--- src/rtl/square_period_detector.sv ---
// Period recovery for square-like audio: a hysteresis comparator qualifies rising edges,
// a tick counter times them, and contiguous windows of 2^AVG_LOG2 periods are averaged.
module square_period_detector #(
    parameter int                  SAMPLE_W   = 8,
    parameter int                  HYST       = 4,
    parameter int                  PERIOD_W   = 16,
    parameter int                  AVG_LOG2   = 2,
    parameter logic [PERIOD_W-1:0] MAX_PERIOD = 16'hFFFF
) (
    input  logic                clk_in,
    input  logic                rst_in,
    input  logic                step_in,
    input  logic [SAMPLE_W-1:0] sample_in,
    output logic [PERIOD_W-1:0] period_out,
    output logic                period_valid_out,
    output logic                locked_out,
    output logic                timeout_out
);

    localparam int ACC_W = PERIOD_W + AVG_LOG2;
    localparam int CNT_W = AVG_LOG2 + 1;
    localparam logic [CNT_W-1:0]           LAST_IDX = CNT_W'((2 ** AVG_LOG2) - 1);
    localparam logic [CNT_W-1:0]           CNT_ONE  = CNT_W'(1'b1);
    localparam logic [PERIOD_W-1:0]        TICK_ONE = PERIOD_W'(1'b1);
    localparam logic signed [SAMPLE_W-1:0] HYST_POS = SAMPLE_W'(HYST);
    localparam logic signed [SAMPLE_W-1:0] HYST_NEG = -HYST_POS;

    typedef enum logic {
        IDLE    = 1'b0,
        MEASURE = 1'b1
    } state_t;

    function automatic logic [PERIOD_W-1:0] window_avg(input logic [ACC_W-1:0] sum);
        logic [ACC_W-1:0] shifted;
        shifted = sum >> AVG_LOG2;
        return shifted[PERIOD_W-1:0];
    endfunction

    state_t              state_r, state_s;
    logic                level_r, level_s;
    logic [PERIOD_W-1:0] counter_r, counter_s;
    logic [ACC_W-1:0]    acc_r, acc_s;
    logic [CNT_W-1:0]    count_r, count_s;
    logic [PERIOD_W-1:0] period_r, period_s;
    logic                valid_r, valid_s;
    logic                locked_r, locked_s;
    logic                timeout_r, timeout_s;

    logic signed [SAMPLE_W-1:0] sample_s;
    logic                       hi_s;
    logic                       lo_s;
    logic                       rising_s;
    logic [ACC_W-1:0]           sum_s;

    // Next-state and output logic; nothing but the pulses changes without a tick
    always_comb begin
        state_s   = state_r;
        level_s   = level_r;
        counter_s = counter_r;
        acc_s     = acc_r;
        count_s   = count_r;
        period_s  = period_r;
        locked_s  = locked_r;
        valid_s   = 1'b0;
        timeout_s = 1'b0;

        sample_s = $signed(sample_in);
        hi_s     = (sample_s >= HYST_POS);
        lo_s     = (sample_s <= HYST_NEG);
        rising_s = step_in && !level_r && hi_s;
        // counter_r holds the tick distance to the previous edge, i.e. the period P
        sum_s    = acc_r + ACC_W'(counter_r);

        if (step_in) begin
            if (hi_s) begin
                level_s = 1'b1;
            end else if (lo_s) begin
                level_s = 1'b0;
            end else begin
                level_s = level_r;
            end

            case (state_r)
                IDLE: begin
                    if (rising_s) begin
                        state_s   = MEASURE;
                        counter_s = TICK_ONE;
                        acc_s     = {ACC_W{1'b0}};
                        count_s   = {CNT_W{1'b0}};
                    end else begin
                        state_s = IDLE;
                    end
                end
                MEASURE: begin
                    if (rising_s) begin
                        counter_s = TICK_ONE;
                        if (count_r == LAST_IDX) begin
                            period_s = window_avg(sum_s);
                            valid_s  = 1'b1;
                            locked_s = 1'b1;
                            acc_s    = {ACC_W{1'b0}};
                            count_s  = {CNT_W{1'b0}};
                        end else begin
                            acc_s   = sum_s;
                            count_s = count_r + CNT_ONE;
                        end
                    end else if (counter_r >= MAX_PERIOD) begin
                        timeout_s = 1'b1;
                        locked_s  = 1'b0;
                        period_s  = {PERIOD_W{1'b0}};
                        state_s   = IDLE;
                        counter_s = {PERIOD_W{1'b0}};
                        acc_s     = {ACC_W{1'b0}};
                        count_s   = {CNT_W{1'b0}};
                    end else begin
                        counter_s = counter_r + TICK_ONE;
                    end
                end
                default: begin
                    state_s = IDLE;
                end
            endcase
        end else begin
            level_s = level_r;
        end
    end

    // State and registered outputs
    always_ff @(posedge clk_in or posedge rst_in) begin
        if (rst_in) begin
            state_r   <= IDLE;
            level_r   <= 1'b0;
            counter_r <= {PERIOD_W{1'b0}};
            acc_r     <= {ACC_W{1'b0}};
            count_r   <= {CNT_W{1'b0}};
            period_r  <= {PERIOD_W{1'b0}};
            valid_r   <= 1'b0;
            locked_r  <= 1'b0;
            timeout_r <= 1'b0;
        end else begin
            state_r   <= state_s;
            level_r   <= level_s;
            counter_r <= counter_s;
            acc_r     <= acc_s;
            count_r   <= count_s;
            period_r  <= period_s;
            valid_r   <= valid_s;
            locked_r  <= locked_s;
            timeout_r <= timeout_s;
        end
    end

    assign period_out       = period_r;
    assign period_valid_out = valid_r;
    assign locked_out       = locked_r;
    assign timeout_out      = timeout_r;

endmodule

--- config.mk ---
export PLATFORM = ihp-sg13g2
export DESIGN_NAME = square_period_detector
export DESIGN_NICKNAME = d
export VERILOG_FILES = /design/src/rtl/square_period_detector.sv
export SDC_FILE = /design/constraint.sdc
export NUM_CORES = 1
export LEC_CHECK = 0
export ABC_CLOCK_PERIOD_IN_PS = 3100
export BUFFER_PORTS_ARGS = -buffer_cell sg13g2_buf_2
export CAP_MARGIN = 20
export CORE_AREA = 20 20 165 168
export DETAILED_ROUTE_END_ITERATION = 8
export DIE_AREA = 0 0 185 188
export GPL_TIMING_DRIVEN = 0
export RECOVER_POWER = 100
export SYNTH_ARGS = -nofsm -noshare
export SYNTH_HDL_FRONTEND = slang
export SYNTH_SLANG_ARGS = --single-unit
--- constraint.sdc ---
create_clock -name clk_in -period 3.1 [get_ports clk_in]
set_clock_uncertainty 0.05 [all_clocks]
set_input_delay 0 -clock clk_in [delete_from_list [all_inputs] [get_ports clk_in]]
set_output_delay 0 -clock clk_in [all_outputs]
set_load 0.005 [all_outputs]
-- After elaboration in Yosys (flattened, before gate mapping)
Index checks and enable logic that the tools add are counted.
- flip-flop bits (word level): 58
- output and inout bits: 19
- input bits: 11
- word-level logic and storage cells: 63
- mux-type cells: 34
- $add $sub $neg: 3
- bitwise logic cells: 1
- reduce and logical (&&, ||, !) cells: 9
- eq/ne operators: 4
- magnitude comparators: 3
- operators with widths (kind ; number):
    16-bit 2-to-1 mux ; 6
    18-bit 2-to-1 mux ; 4
    18-bit case mux with 2 select lines ; 1
    16-bit case mux with 2 select lines ; 1
    18-bit by 16-bit adder with 18-bit output ; 1
    16-bit by 1-bit adder with 16-bit output (second input constant) ; 1
    16-bit >= comparator (second input constant) ; 1
    1-bit 2-to-1 mux ; 16
    3-bit 2-to-1 mux ; 4
    8-bit by 4-bit >= comparator with 1-bit output (second input constant) ; 1
    8-bit by 3-bit less-or-equal comparator with 1-bit output (second input constant) ; 1
    3-bit case mux with 2 select lines ; 1
    2-bit AND reduction ; 2
    4-bit AND reduction ; 1
    2-bit nonzero test ; 2
    3-bit by 1-bit adder with 3-bit output (second input constant) ; 1
    3-bit by 2-bit equality test with 1-bit output (second input constant) ; 1
    3-bit by 1-bit != test with 1-bit output (second input constant) ; 1
    3-bit AND reduction ; 1
    1-bit logical AND ; 2
    2-bit by 1-bit != test with 1-bit output (second input constant) ; 1
    2-bit != test (second input constant) ; 1
    1-bit case mux with 2 select lines ; 1
    1-bit logical NOT ; 1
    1-bit NOT ; 1

-- Logic depth before layout (Yosys ltp)
Gate-level depths: netlist of the first run.
- depth in word-level cells: 6
- gate-level depth with buffers: 13
- mapped depth without buffers: 12

-- Worst setup path before layout of the first run
OpenSTA, ideal clock, no wires.
- path kind: reg2reg
- start: register acc_r[3]
- end: register acc_r[15]
- slack: 1.076 ns
- stages on the path, launching flop included: 14
- buffers on the path: 1
- required time: 2.928 ns
- setup time: 0.122 ns
- data arrival time: 1.853 ns
- period minus slack after synthesis: 2.024 ns
- path through: dfrbpq_1 > buf_8 > nor3_2 > o21ai_1 > a21o_2 > a21oi_2 > a221oi_1 > or4_1 > a21o_1 > a221oi_1 > mux2_1 > nor2_1 > o21ai_1 > mux2_1
- word-level cells in the longest chain between the ends: 4
- RTL lines (item ; RTL line ; source):
    from (decl) ; 42 ; logic [ACC_W-1:0] acc_r, acc_s;
    from (signal assigned) ; 134 ; acc_r <= {ACC_W{1'b0}};
    from (signal assigned) ; 144 ; acc_r <= acc_s;
    18-bit by 16-bit adder with 18-bit output ; 72 ; sum_s = acc_r + ACC_W'(counter_r);
    18-bit 2-to-1 mux ; 97 ; if (count_r == LAST_IDX) begin
    18-bit 2-to-1 mux ; 95 ; if (rising_s) begin
    18-bit case mux with 2 select lines ; 83 ; case (state_r)
Every way passes these cells.
A chain may end at the register's enable or synchronous reset.

-- Final worst setup path of the first run
- start: register counter_r[0]
- end: register acc_r[17]
- word-level cells in the longest chain between the ends: 4
- elaborated cells between the ends (all ways): 7
- those cells by class: add/sub: 1; order compare: 1; eq/ne: 1; mux: 3; reduce/logical: 1
- RTL lines (item ; RTL line ; source):
    from (decl) ; 41 ; logic [PERIOD_W-1:0] counter_r, counter_s;
    from (signal assigned) ; 133 ; counter_r <= {PERIOD_W{1'b0}};
    from (signal assigned) ; 143 ; counter_r <= counter_s;
    18-bit by 16-bit adder with 18-bit output ; 72 ;
    18-bit 2-to-1 mux ; 97 ;
    18-bit 2-to-1 mux ; 95 ;
    18-bit case mux with 2 select lines ; 83 ;
Parallel ways exist; a longest one is shown, timed or not.

==> results of run 1 <==
==> state kept, by name, summed over array words and instances (netlist names) <==
signal / cells
timeout_out: 1
counter_r: 16
count_r: 3
locked_out: 1
state_r: 1
level_r: 1
acc_r: 18
period_out: 16
period_valid_out: 1
==> repair_timing <==
action | CTS | global route
hold buffers | 4 | 0
endpoints found under the hold margin | 3 | 0
endpoints found under the setup margin | 0 | 0
==> worst max path at each step <==
stage	startpoint	to	slack [ns]	depth (start not counted)
detailed placement	counter_r[0]	acc_r[17]	0.58	14
finish	counter_r[0]	acc_r[17]	0.51	14
floorplan	acc_r[3]	acc_r[15]	1.08	13
global route	counter_r[0]	acc_r[17]	0.29	14
CTS	counter_r[0]	acc_r[17]	0.57	14
global placement	acc_r[3]	period_out[15]	0.77	12
==> worst max-delay path, delay by kind of cell, from the launching register on <==
family,cells,cell delay [ns]
buf+inv,2,0.21
compound gates,10,1.56
simple gates,2,0.48
flops,1,0.17
==> metrics by stage <==
step | power [mW] | hold slack (ns) | std cells | setup WS, ns
6_report | 2.52 | 0.0459 | 473 | 0.513
5_1_grt | 2.61 | 0.0626 | 473 | 0.294
4_1_cts | 2.54 | 0.0491 | 473 | 0.568
3_5_place_dp | 1.46 | 0.183 | 446 | 0.581
3_3_place_gp | 1.44 | 0.175 | 423 | 0.772
2_1_floorplan | 1.37 | 0.105 | 394 | 1.08
==> area by class of cell <==
class / count / area [um2] / area share, %
clock buffers: 17 / 749 / 10.1
clock inverters: 6 / 32.7 / 0.441
repair buffers: 56 / 459 / 6.20
inverters: 16 / 87.1 / 1.18
multi-input cells: 301 / 2990 / 40.4
plain buffers: 19 / 245 / 3.31
flip-flops and latches: 58 / 2840 / 38.4
==> power breakdown <==
part	internal [mW]	total (mW)	switching, mW
Clock	0.776	1.07	0.294
Sequential	1.12	1.18	0.0513
Combinational	0.121	0.276	0.155
==> per-layer routing <==
layer   part of all wire (%)  GRT usage [%]  vias to the layer above  routed length [um]
Metal1                     -              -                     1541                   -
Metal2                    54           12.8                     1375                6710
Metal3                    42           7.74                       72                5200
Metal4                   3.3         0.0634                        4                 402
Metal5                  0.26              0                        -                  32
==> cells in the final DEF (no fill, tap or decap), drive strengths merged, types with 12 or more instances in the layout <==
master  instances
a21o           13
a21oi          20
buf            88
dfrbpq         58
inv            22
nand2          62
nand3          12
nor2           30
nor3           12
o21ai          58
xnor2          31
xor2           14
==> kinds of logic (layout without fill, tap and decap cells) <==
kind of cell	after synthesis	count (layout)
compound gates	99	99
xor+xnor	45	45
buf+inv	35	114
flops	58	58
mux	3	3
simple gates	154	154
==> out/qor.txt, run 1 <==
Distinct cell type count after synthesis = 33
Cell area after synthesis = 6170 um2
Nets = 480
Port Buffers = 29
CP Cell Sequence = buf_4, buf_1, a22oi_1, or2_1, a21oi_1, a21oi_1, a221oi_1, or4_1, a21o_1, a221oi_1, a221oi_1, o21ai_1, a21oi_1, o21ai_1
CTS Buf Count = 17
Slowest CP cell = or4_1
Synthesized area per cell = 15.6 um2
Die area = 34,800 um2
Max-Cap Viols = 0
Failing checks = fanout limit
Largest family of logic cells by synthesized area = simple AND/OR/NAND/NOR gates
Crit path kind = reg -> reg
Maximum VDD drop = 0.00434 V
Global route total overflow = 0
Fin crit share = 83.5%
Commonest cells post-synth = 61 x nand2_1, 58 x dfrbpq_1, 58 x o21ai_1, 31 x xnor2_1, 30 x nor2_1
Fmax = 387 MHz
Clock slew at reported path FFs = 0.03 ns
Slew HR = 83.3%
Simple-gate share of the synthesized area = 21.0%
Routability cong. = 0.515
Setup_tns = 0 ns
Compound-Gate Fraction of Synth Area = 16.1%
Slew Limit Fails = 0
Ports = 30
Top cell type's share of synthesized area = 46.1%
P_leak = 879 nW
Max-fanout violation count = 1
Root Buffer = buf_8
Worst EP arrival = 2.70 ns
Post_cts resized = 0
Yosys top cell by area = dfrbpq_1
Largest net degree at the start of global routing = 17
Post-synthesis xor/xnor area fraction = 10.6%
CTS tree = done
R2R depth = 14
Number of global-route vias before repair = 3,004
CTS H-tree lvls = 4
Slowest stage delay, CP = 0.31 ns
RSZ-0062 raised after global routing = false
DRT Wirelength = 12.3 mm
Latest clock arrival within the worst-skew pair = 0.29 ns
ANT nets after route = 0
Utilization after layout = 35.7%
Outcome = finished, violations left
Layout cell share with drive strength beyond 1 = 8.46%
Crit Path Max Fanout = 8
Final setup violation count = 0
Row count = 38
Largest cells by area after synthesis = dfrbpq_1 46%, o21ai_1 8.5%, xnor2_1 7.3%, nand2_1 7.2%, nor2_1 3.5%
1st-iter DRT viols = 169
Post-DP Area = 6600 um2
Cell count after synthesis = 394
Data required, critical path = 3.21 ns
Proportion of synthesized area in mux cells = 0.883%
Min Tclk post-route = 2.59 ns
Routed vias = 2,992
Die span in y = 188 um
Post-CTS Setup Repair Bufs = 0
Worst-Margin Slew = 0.418 ns
Global Route Usage Sum = 5.02%
Worst R2R End = acc_r[17]
Initial antenna violation count = 0
WL per Instance = 26.1 um
Sink Count = 58
Final HPWL DP = 9.25 mm
Vias per inst = 6.33
Sequential share of the synthesized area = 46.1%
Cell Pwr Density = 341 nW/um2
Worst r2r src = counter_r[0]
Final antenna diode count = 0
Syn Nets = 405
Die width = 185 um
#FFs+latches synth = 58
Maximum clock insertion buffer count = 2
Area Overhead vs Synth = 20.1%
First-pass GRT wire length = 19.6 mm
DRT Pass-1 Iters = 4
Final hold vios = 0
# fillers = 1,323
R2R Setup Slk = 0.51 ns
Final instance area = 7400 um2
Starting Density = 29.7%
Yosys Warn Count = 1
Startpoint Class = flip-flop
Crit. End Element = flip-flop
Tap Count = 0
Core area = 20,800 um2
Most common cell in the netlist = nand2_1
Post-synth top flop = dfrbpq_1
Worst min path class = in -> async
DRC = 0
No activity file was read; power rests on OpenSTA's default activity.
==> run 2: changes to the inputs <==
--- a/config.mk
+++ b/config.mk
@@ -5,7 +5,7 @@
 export SDC_FILE = /design/constraint.sdc
 export NUM_CORES = 1
 export LEC_CHECK = 0
-export ABC_CLOCK_PERIOD_IN_PS = 3100
+export ABC_CLOCK_PERIOD_IN_PS = 2600
 export BUFFER_PORTS_ARGS = -buffer_cell sg13g2_buf_2
 export CAP_MARGIN = 20
 export CORE_AREA = 20 20 165 168
==> constraint.sdc (replaced) <==
create_clock -name clk_in -period 2.6 [get_ports clk_in]
set_clock_uncertainty 0.05 [all_clocks]
set_input_delay 0 -clock clk_in [delete_from_list [all_inputs] [get_ports clk_in]]
set_output_delay 0 -clock clk_in [all_outputs]
set_load 0.005 [all_outputs]
==> run 2 against run 1 <==
  * The run still ends with fanout limit unresolved
  * Global-route usage unchanged
  * Cell count up 1.3%
  * Via count rose by 1.3%
  * Non-clock buffer count up 6
  * Clock power is 20% higher
  * Clock-buffer cell count did not move
  * Register-to-register slack got worse by 0.30 ns
  * Design area grew 0.78%
==> out/qor.txt, run 2 (synthesis results as in run 1) <==
Slew Limit Fails = 0 (unchanged)
Highest routed metal layer = Metal4
Maximum clock insertion buffer count = 2 (unchanged)
# fillers = 1,323 (unchanged)
Area Overhead vs Synth = 21.0%
Final HPWL DP = 9.25 mm (unchanged)
Routed vias = 3,030 (+1.3%)
Crit Path Max Fanout = 8 (unchanged)
DRT Pass-1 Iters = 4 (unchanged)
Fin crit share = 91.8% (+8.3 points)
Commonest non-fill, non-tap cell in the layout = nand2_1
Nets = 486 (+1.3%)
Final hold vios = 0 (unchanged)
Largest Register = acc_r
Vias per inst = 6.33 (about the same)
Routability cong. = 0.515 (unchanged)
Setup WS post-layout = 0.214 ns (-0.299 ns)
Port Buffers = 29 (unchanged)
Setup_tns = 0 ns (unchanged)
Data required, critical path = 2.71 ns (-0.50 ns)
Final antenna diode count = 0 (unchanged)
Latest clock arrival within the worst-skew pair = 0.29 ns (about the same)
Failing checks = fanout limit
Ports = 30 (unchanged)
Min Tclk post-route = 2.39 ns (-0.201 ns)
Die span in y = 188 um (unchanged)
Number of global-route vias before repair = 3,004 (unchanged)
Maximum VDD drop = 0.00575 V (+32%)
Slew HR = 82.2% (-1.1 points)
Cell Pwr Density = 404 nW/um2 (+18%)
CTS Buf Count = 17 (unchanged)
Sink Count = 58 (unchanged)
Metal4 WL = 362 um (-10%)
ANT nets after route = 0 (unchanged)
P_leak = 876 nW (-0.34%)
Max reg flops = 18 (unchanged)
CTS H-tree lvls = 4 (unchanged)
Max-Cap Viols = 0 (unchanged)
Initial antenna violation count = 0 (unchanged)
Worst-Margin Slew = 0.445 ns (+0.0271 ns)
Final setup violation count = 0 (unchanged)
Worst EP arrival = 2.50 ns (-0.20 ns)
Die area = 34,800 um2 (unchanged)
Row count = 38 (unchanged)
Crit. End Element = flip-flop
Startpoint Class = flip-flop
DRC = 0 (unchanged)
Worst min path class = in -> async
1st-iter DRT viols = 178 (+5.3%)
Utilization after layout = 36.0% (+0.28 points)
Crit path kind = reg -> reg
WL per Instance = 26.1 um (about the same)
Fin cells = 479 (+1.3%)
Clock slew at reported path FFs = 0.03 ns (about the same)
Outcome = finished, violations left
Fmax = 419 MHz (+8.4%)
Metal2 Wirelength = 6.86 mm (+2.2%)
Metal3 routed WL = 5.27 mm (+1.3%)
Cells after DPL = 446 (unchanged)
Max-fanout violation count = 1 (unchanged)
RSZ-0062 raised after global routing = false
DRT Wirelength = 12.5 mm (+1.2%)
Die width = 185 um (unchanged)
Layout cell share with drive strength beyond 1 = 8.98% (+0.52 points)
Most frequent cells in the layout = 61 x nand2_1, 59 x buf_1, 58 x o21ai_1, 58 x dfrbpq_1, 31 x xnor2_1
Hold slack = 0.0470 ns (+0.00110 ns)
Global Route Usage Sum = 5.02% (unchanged)
Dpl ws = 0.0812 ns (-0.500 ns)
Starting Density = 29.7% (unchanged)
Tap Count = 0 (unchanged)
Core area = 20,800 um2 (unchanged)
Root Buffer = buf_8
Global route total overflow = 0 (unchanged)
CTS tree = done
First-pass GRT wire length = 19.6 mm (unchanged)
Largest net degree at the start of global routing = 17 (unchanged)
-- run 2: timing repair --
item                                   in CTS  in global routing
endpoints found under the hold margin       3                  0
gates resized for setup                     0                  2
setup buffers                               0                  6
hold buffers                                4                  0
setup endpoints to repair                   0                  7
-- run 2: metal layers --
metal / track usage (%) / vias to the layer above
Metal1: - / 1555
Metal2: 12.8 / 1406
Metal3: 7.74 / 69
Metal4: 0.0634 / 0
Metal5: 0 / -
-- run 2: layout make-up --
| type | count | area (um2) | share of cell area (%) |
|---|---|---|---|
| multi-input combinational | 301 | 3000 | 40.2 |
| buffer | 19 | 245 | 3.28 |
| clock inverter | 6 | 32.7 | 0.438 |
| inverter | 16 | 87.1 | 1.17 |
| sequential | 58 | 2840 | 38.1 |
| timing repair buffer | 62 | 504 | 6.76 |
| clock buffer | 17 | 749 | 10.0 |
-- run 2: critical path: stages, from the launching register on --
cell      delay, ns
dfrbpq_1       0.17
buf_4          0.07
buf_2          0.11
a22oi_1        0.10
or2_2          0.15
a21oi_1        0.08
a21oi_1        0.18
a221oi_1       0.12
or4_1          0.27
a21o_1         0.15
a221oi_1       0.14
buf_1          0.13
a221oi_1       0.12
o21ai_1        0.21
a21oi_1        0.11
o21ai_1        0.11
-- run 2: final timing paths --
kind,endpoint,depth (start not counted),slack [ns],from
setup / recovery,acc_r[17],15,0.21,counter_r[0]
hold / removal,period_out[8],3,0.05,rst_in
setup reg to reg,acc_r[17],15,0.21,counter_r[0]
hold reg to reg,count_r[2],2,0.22,count_r[2]
min in group clk_in,counter_r[6],5,0.15,sample_in[5]
max in group asynchronous,counter_r[4],5,1.84,rst_in
-- run 2: power breakdown --
group / internal (mW) / switching [mW]
sequential: 1.34 / 0.0610
combinational: 0.147 / 0.186
clock: 0.925 / 0.353
total: 2.41 / 0.600
-- run 2: per-stage QoR --
| step | cell area [um2] | total power [mW] |
|---|---|---|
| floorplan | 6170 | 1.64 |
| global placement | 6430 | 1.72 |
| detailed placement | 6600 | 1.74 |
| CTS | 7440 | 3.03 |
| global route | 7460 | 3.12 |
| finish | 7460 | 3.01 |
==> run 3: changes to the inputs <==
--- a/config.mk
+++ b/config.mk
@@ -12,6 +12,7 @@
 export DETAILED_ROUTE_END_ITERATION = 8
 export DIE_AREA = 0 0 185 188
 export GPL_TIMING_DRIVEN = 0
+export PLACE_DENSITY_LB_ADDON = 0.2
 export RECOVER_POWER = 100
 export SYNTH_ARGS = -nofsm -noshare
 export SYNTH_HDL_FRONTEND = slang
==> run 3 against run 2 <==
  * The flow still finishes with violations (fanout limit)
  * Clock power is essentially flat
  * Core utilization shrank 0.096 points
  * Flip-flop and latch count is the same
  * Largest cell class unchanged
==> out/qor.txt, run 3 (synthesis results as in run 1) <==
Final HPWL DP = 9.42 mm (+1.8%)
DRC = 0 (unchanged)
Die span in y = 188 um (unchanged)
Tap Count = 0 (unchanged)
Fin crit share = 92.9% (+1.2 points)
Root Buffer = buf_8
Area Overhead vs Synth = 20.7%
1st-iter DRT viols = 102 (-43%)
Latest clock arrival within the worst-skew pair = 0.29 ns (about the same)
Min Tclk post-route = 2.42 ns (+0.0301 ns)
Number of global-route vias before repair = 2,932 (-2.4%)
Area of the multi-input gates = 2990 um2 (-0.36%)
Commonest non-fill, non-tap cell in the layout = nand2_1
CTS H-tree lvls = 4 (unchanged)
P_leak = 873 nW (-0.31%)
ANT nets after route = 0 (unchanged)
Slew Limit Fails = 0 (unchanged)
Layout cell share with drive strength beyond 1 = 8.58% (-0.40 points)
Fin cells = 478 (-0.21%)
End of the critical path = acc_r[15]
CTS Buf Count = 17 (unchanged)
Crit Path Max Fanout = 8 (unchanged)
Clock slew at reported path FFs = 0.03 ns (about the same)
Int Power = 2.41 mW (about the same)
Final antenna diode count = 0 (unchanged)
Switch Pwr = 590 uW (-1.7%)
Largest Register = acc_r
Fmax = 414 MHz (-1.2%)
Core area = 20,800 um2 (unchanged)
Register area = 2840 um2 (unchanged)
Cell Pwr Density = 403 nW/um2 (about the same)
Launch point of the worst path = counter_r[0]
Maximum VDD drop = 0.00896 V (+56%)
Routability cong. = 0.500 (-2.8%)
Routed vias = 2,932 (-3.2%)
Cells after DPL = 447 (+0.22%)
Crit path kind = reg -> reg
Post_cts resized = 0 (unchanged)
Post-DP Area = 6600 um2 (+0.11%)
Worst EP arrival = 2.54 ns (+0.04 ns)
Logic pwr share = 10.8% (-0.2 points)
CTS tree = done
Row count = 38 (unchanged)
Vias per inst = 6.13 (-3.0%)
R2R Setup Slk = 0.18 ns (-0.03 ns)
Die area = 34,800 um2 (unchanged)
Final setup violation count = 0 (unchanged)
Clk pwr share = 42.5% (about the same)
Max-fanout violation count = 1 (unchanged)
Crit. End Element = flip-flop
Initial antenna violation count = 0 (unchanged)
WL per Instance = 25.9 um (-0.70%)
Failing checks = fanout limit
Slew HR = 81.8% (-0.41 points)
Switch share = 19.6% (-0.26 points)
Sink Count = 58 (unchanged)
Nets = 485 (-0.21%)
R2R depth = 15 (unchanged)
Die width = 185 um (unchanged)
Worst r2r src = counter_r[0]
DRT Wirelength = 12.4 mm (-0.90%)
Maximum clock insertion buffer count = 2 (unchanged)
Largest net degree at the start of global routing = 17 (unchanged)
DRT Pass-1 Iters = 4 (unchanged)
Sequential Power Share = 46.7% (+0.2 points)
Final instance area = 7440 um2 (-0.27%)
Startpoint Class = flip-flop
Max-Cap Viols = 0 (unchanged)
Worst-Margin Slew = 0.455 ns (+0.0103 ns)
Data required, critical path = 2.72 ns (about the same)
Most frequent cells in the layout = 61 x nand2_1, 59 x buf_1, 58 x o21ai_1, 58 x dfrbpq_1, 31 x xnor2_1
Global Route Usage Sum = 4.98% (-0.039 points)
Worst min path class = in -> async
Final hold vios = 0 (unchanged)
Max reg flops = 18 (unchanged)
Worst R2R End = acc_r[15]
Global route total overflow = 0 (unchanged)
Outcome = finished, violations left
# fillers = 1,346 (+1.7%)
Starting Density = 29.7% (unchanged)
Port Buffers = 29 (unchanged)
First-pass GRT wire length = 19.3 mm (-1.6%)
Ports = 30 (unchanged)
## run 3: how the worst min path moves through the flow
stage,depth (start not counted),slack [ns],to
after floorplan,0,0.11,period_valid_out
after global placement,1,0.17,timeout_out
after detailed placement,1,0.17,period_valid_out
after CTS,3,0.02,period_out[14]
after global routing,3,0.04,period_out[14]
final,3,0.05,period_out[14]
## run 3: stage by stage
stage	power [mW]	setup WS (ns)	TNS [ns]	util [%]	hold slack [ns]
6_report	3.00	0.184	0	35.9	0.0481
5_1_grt	3.11	-0.0107	-0.0153	35.9	0.0437
4_1_cts	3.03	0.142	0	35.9	0.0233
3_5_place_dp	1.74	0.159	0	31.8	0.174
3_3_place_gp	1.72	0.227	0	31.0	0.174
2_1_floorplan	1.64	0.576	0	-	0.105
## run 3: final cells by class
class	count	share of cell area [%]
plain buffers	19	3.29
clock buffers	17	10.1
clock inverters	6	0.439
inverters	16	1.17
multi-input cells	301	40.2
flip-flops and latches	58	38.2
repair buffers	61	6.66
## run 3: what timing repair did
| action | in CTS | in global routing |
|---|---|---|
| setup endpoints to repair | 0 | 3 |
| setup buffers | 0 | 4 |
| hold buffers | 4 | 0 |
| endpoints found under the hold margin | 3 | 0 |
## run 3: power by group through the flow
stage	clock [mW]	combinational [mW]	sequential (mW)
after floorplan	0	0.237	1.40
after global placement	0	0.312	1.41
after detailed placement	0	0.327	1.41
after CTS	1.29	0.333	1.40
after global routing	1.34	0.363	1.41
final	1.28	0.324	1.40
## run 3: worst max-delay path, stage by stage (launching register included)
cell      delay (ns)
dfrbpq_1        0.17
buf_4           0.07
buf_1           0.13
a22oi_1         0.11
or2_2           0.14
a21oi_1         0.07
a21oi_1         0.16
a221oi_1        0.11
or4_1           0.31
a21o_1          0.17
a221oi_1        0.14
buf_1           0.15
mux2_1          0.19
nor2_1          0.11
o21ai_1         0.09
mux2_1          0.12
## run 3: per-layer routing
layer / global-route usage [%] / share of wire [%] / routed length, um / vias to the layer above
Metal1: - / - / - / 1551
Metal2: 12.6 / 55 / 6840 / 1331
Metal3: 7.76 / 43 / 5350 / 50
Metal4: 0 / 1.6 / 194 / 0
Metal5: 0 / 0 / 0 / -
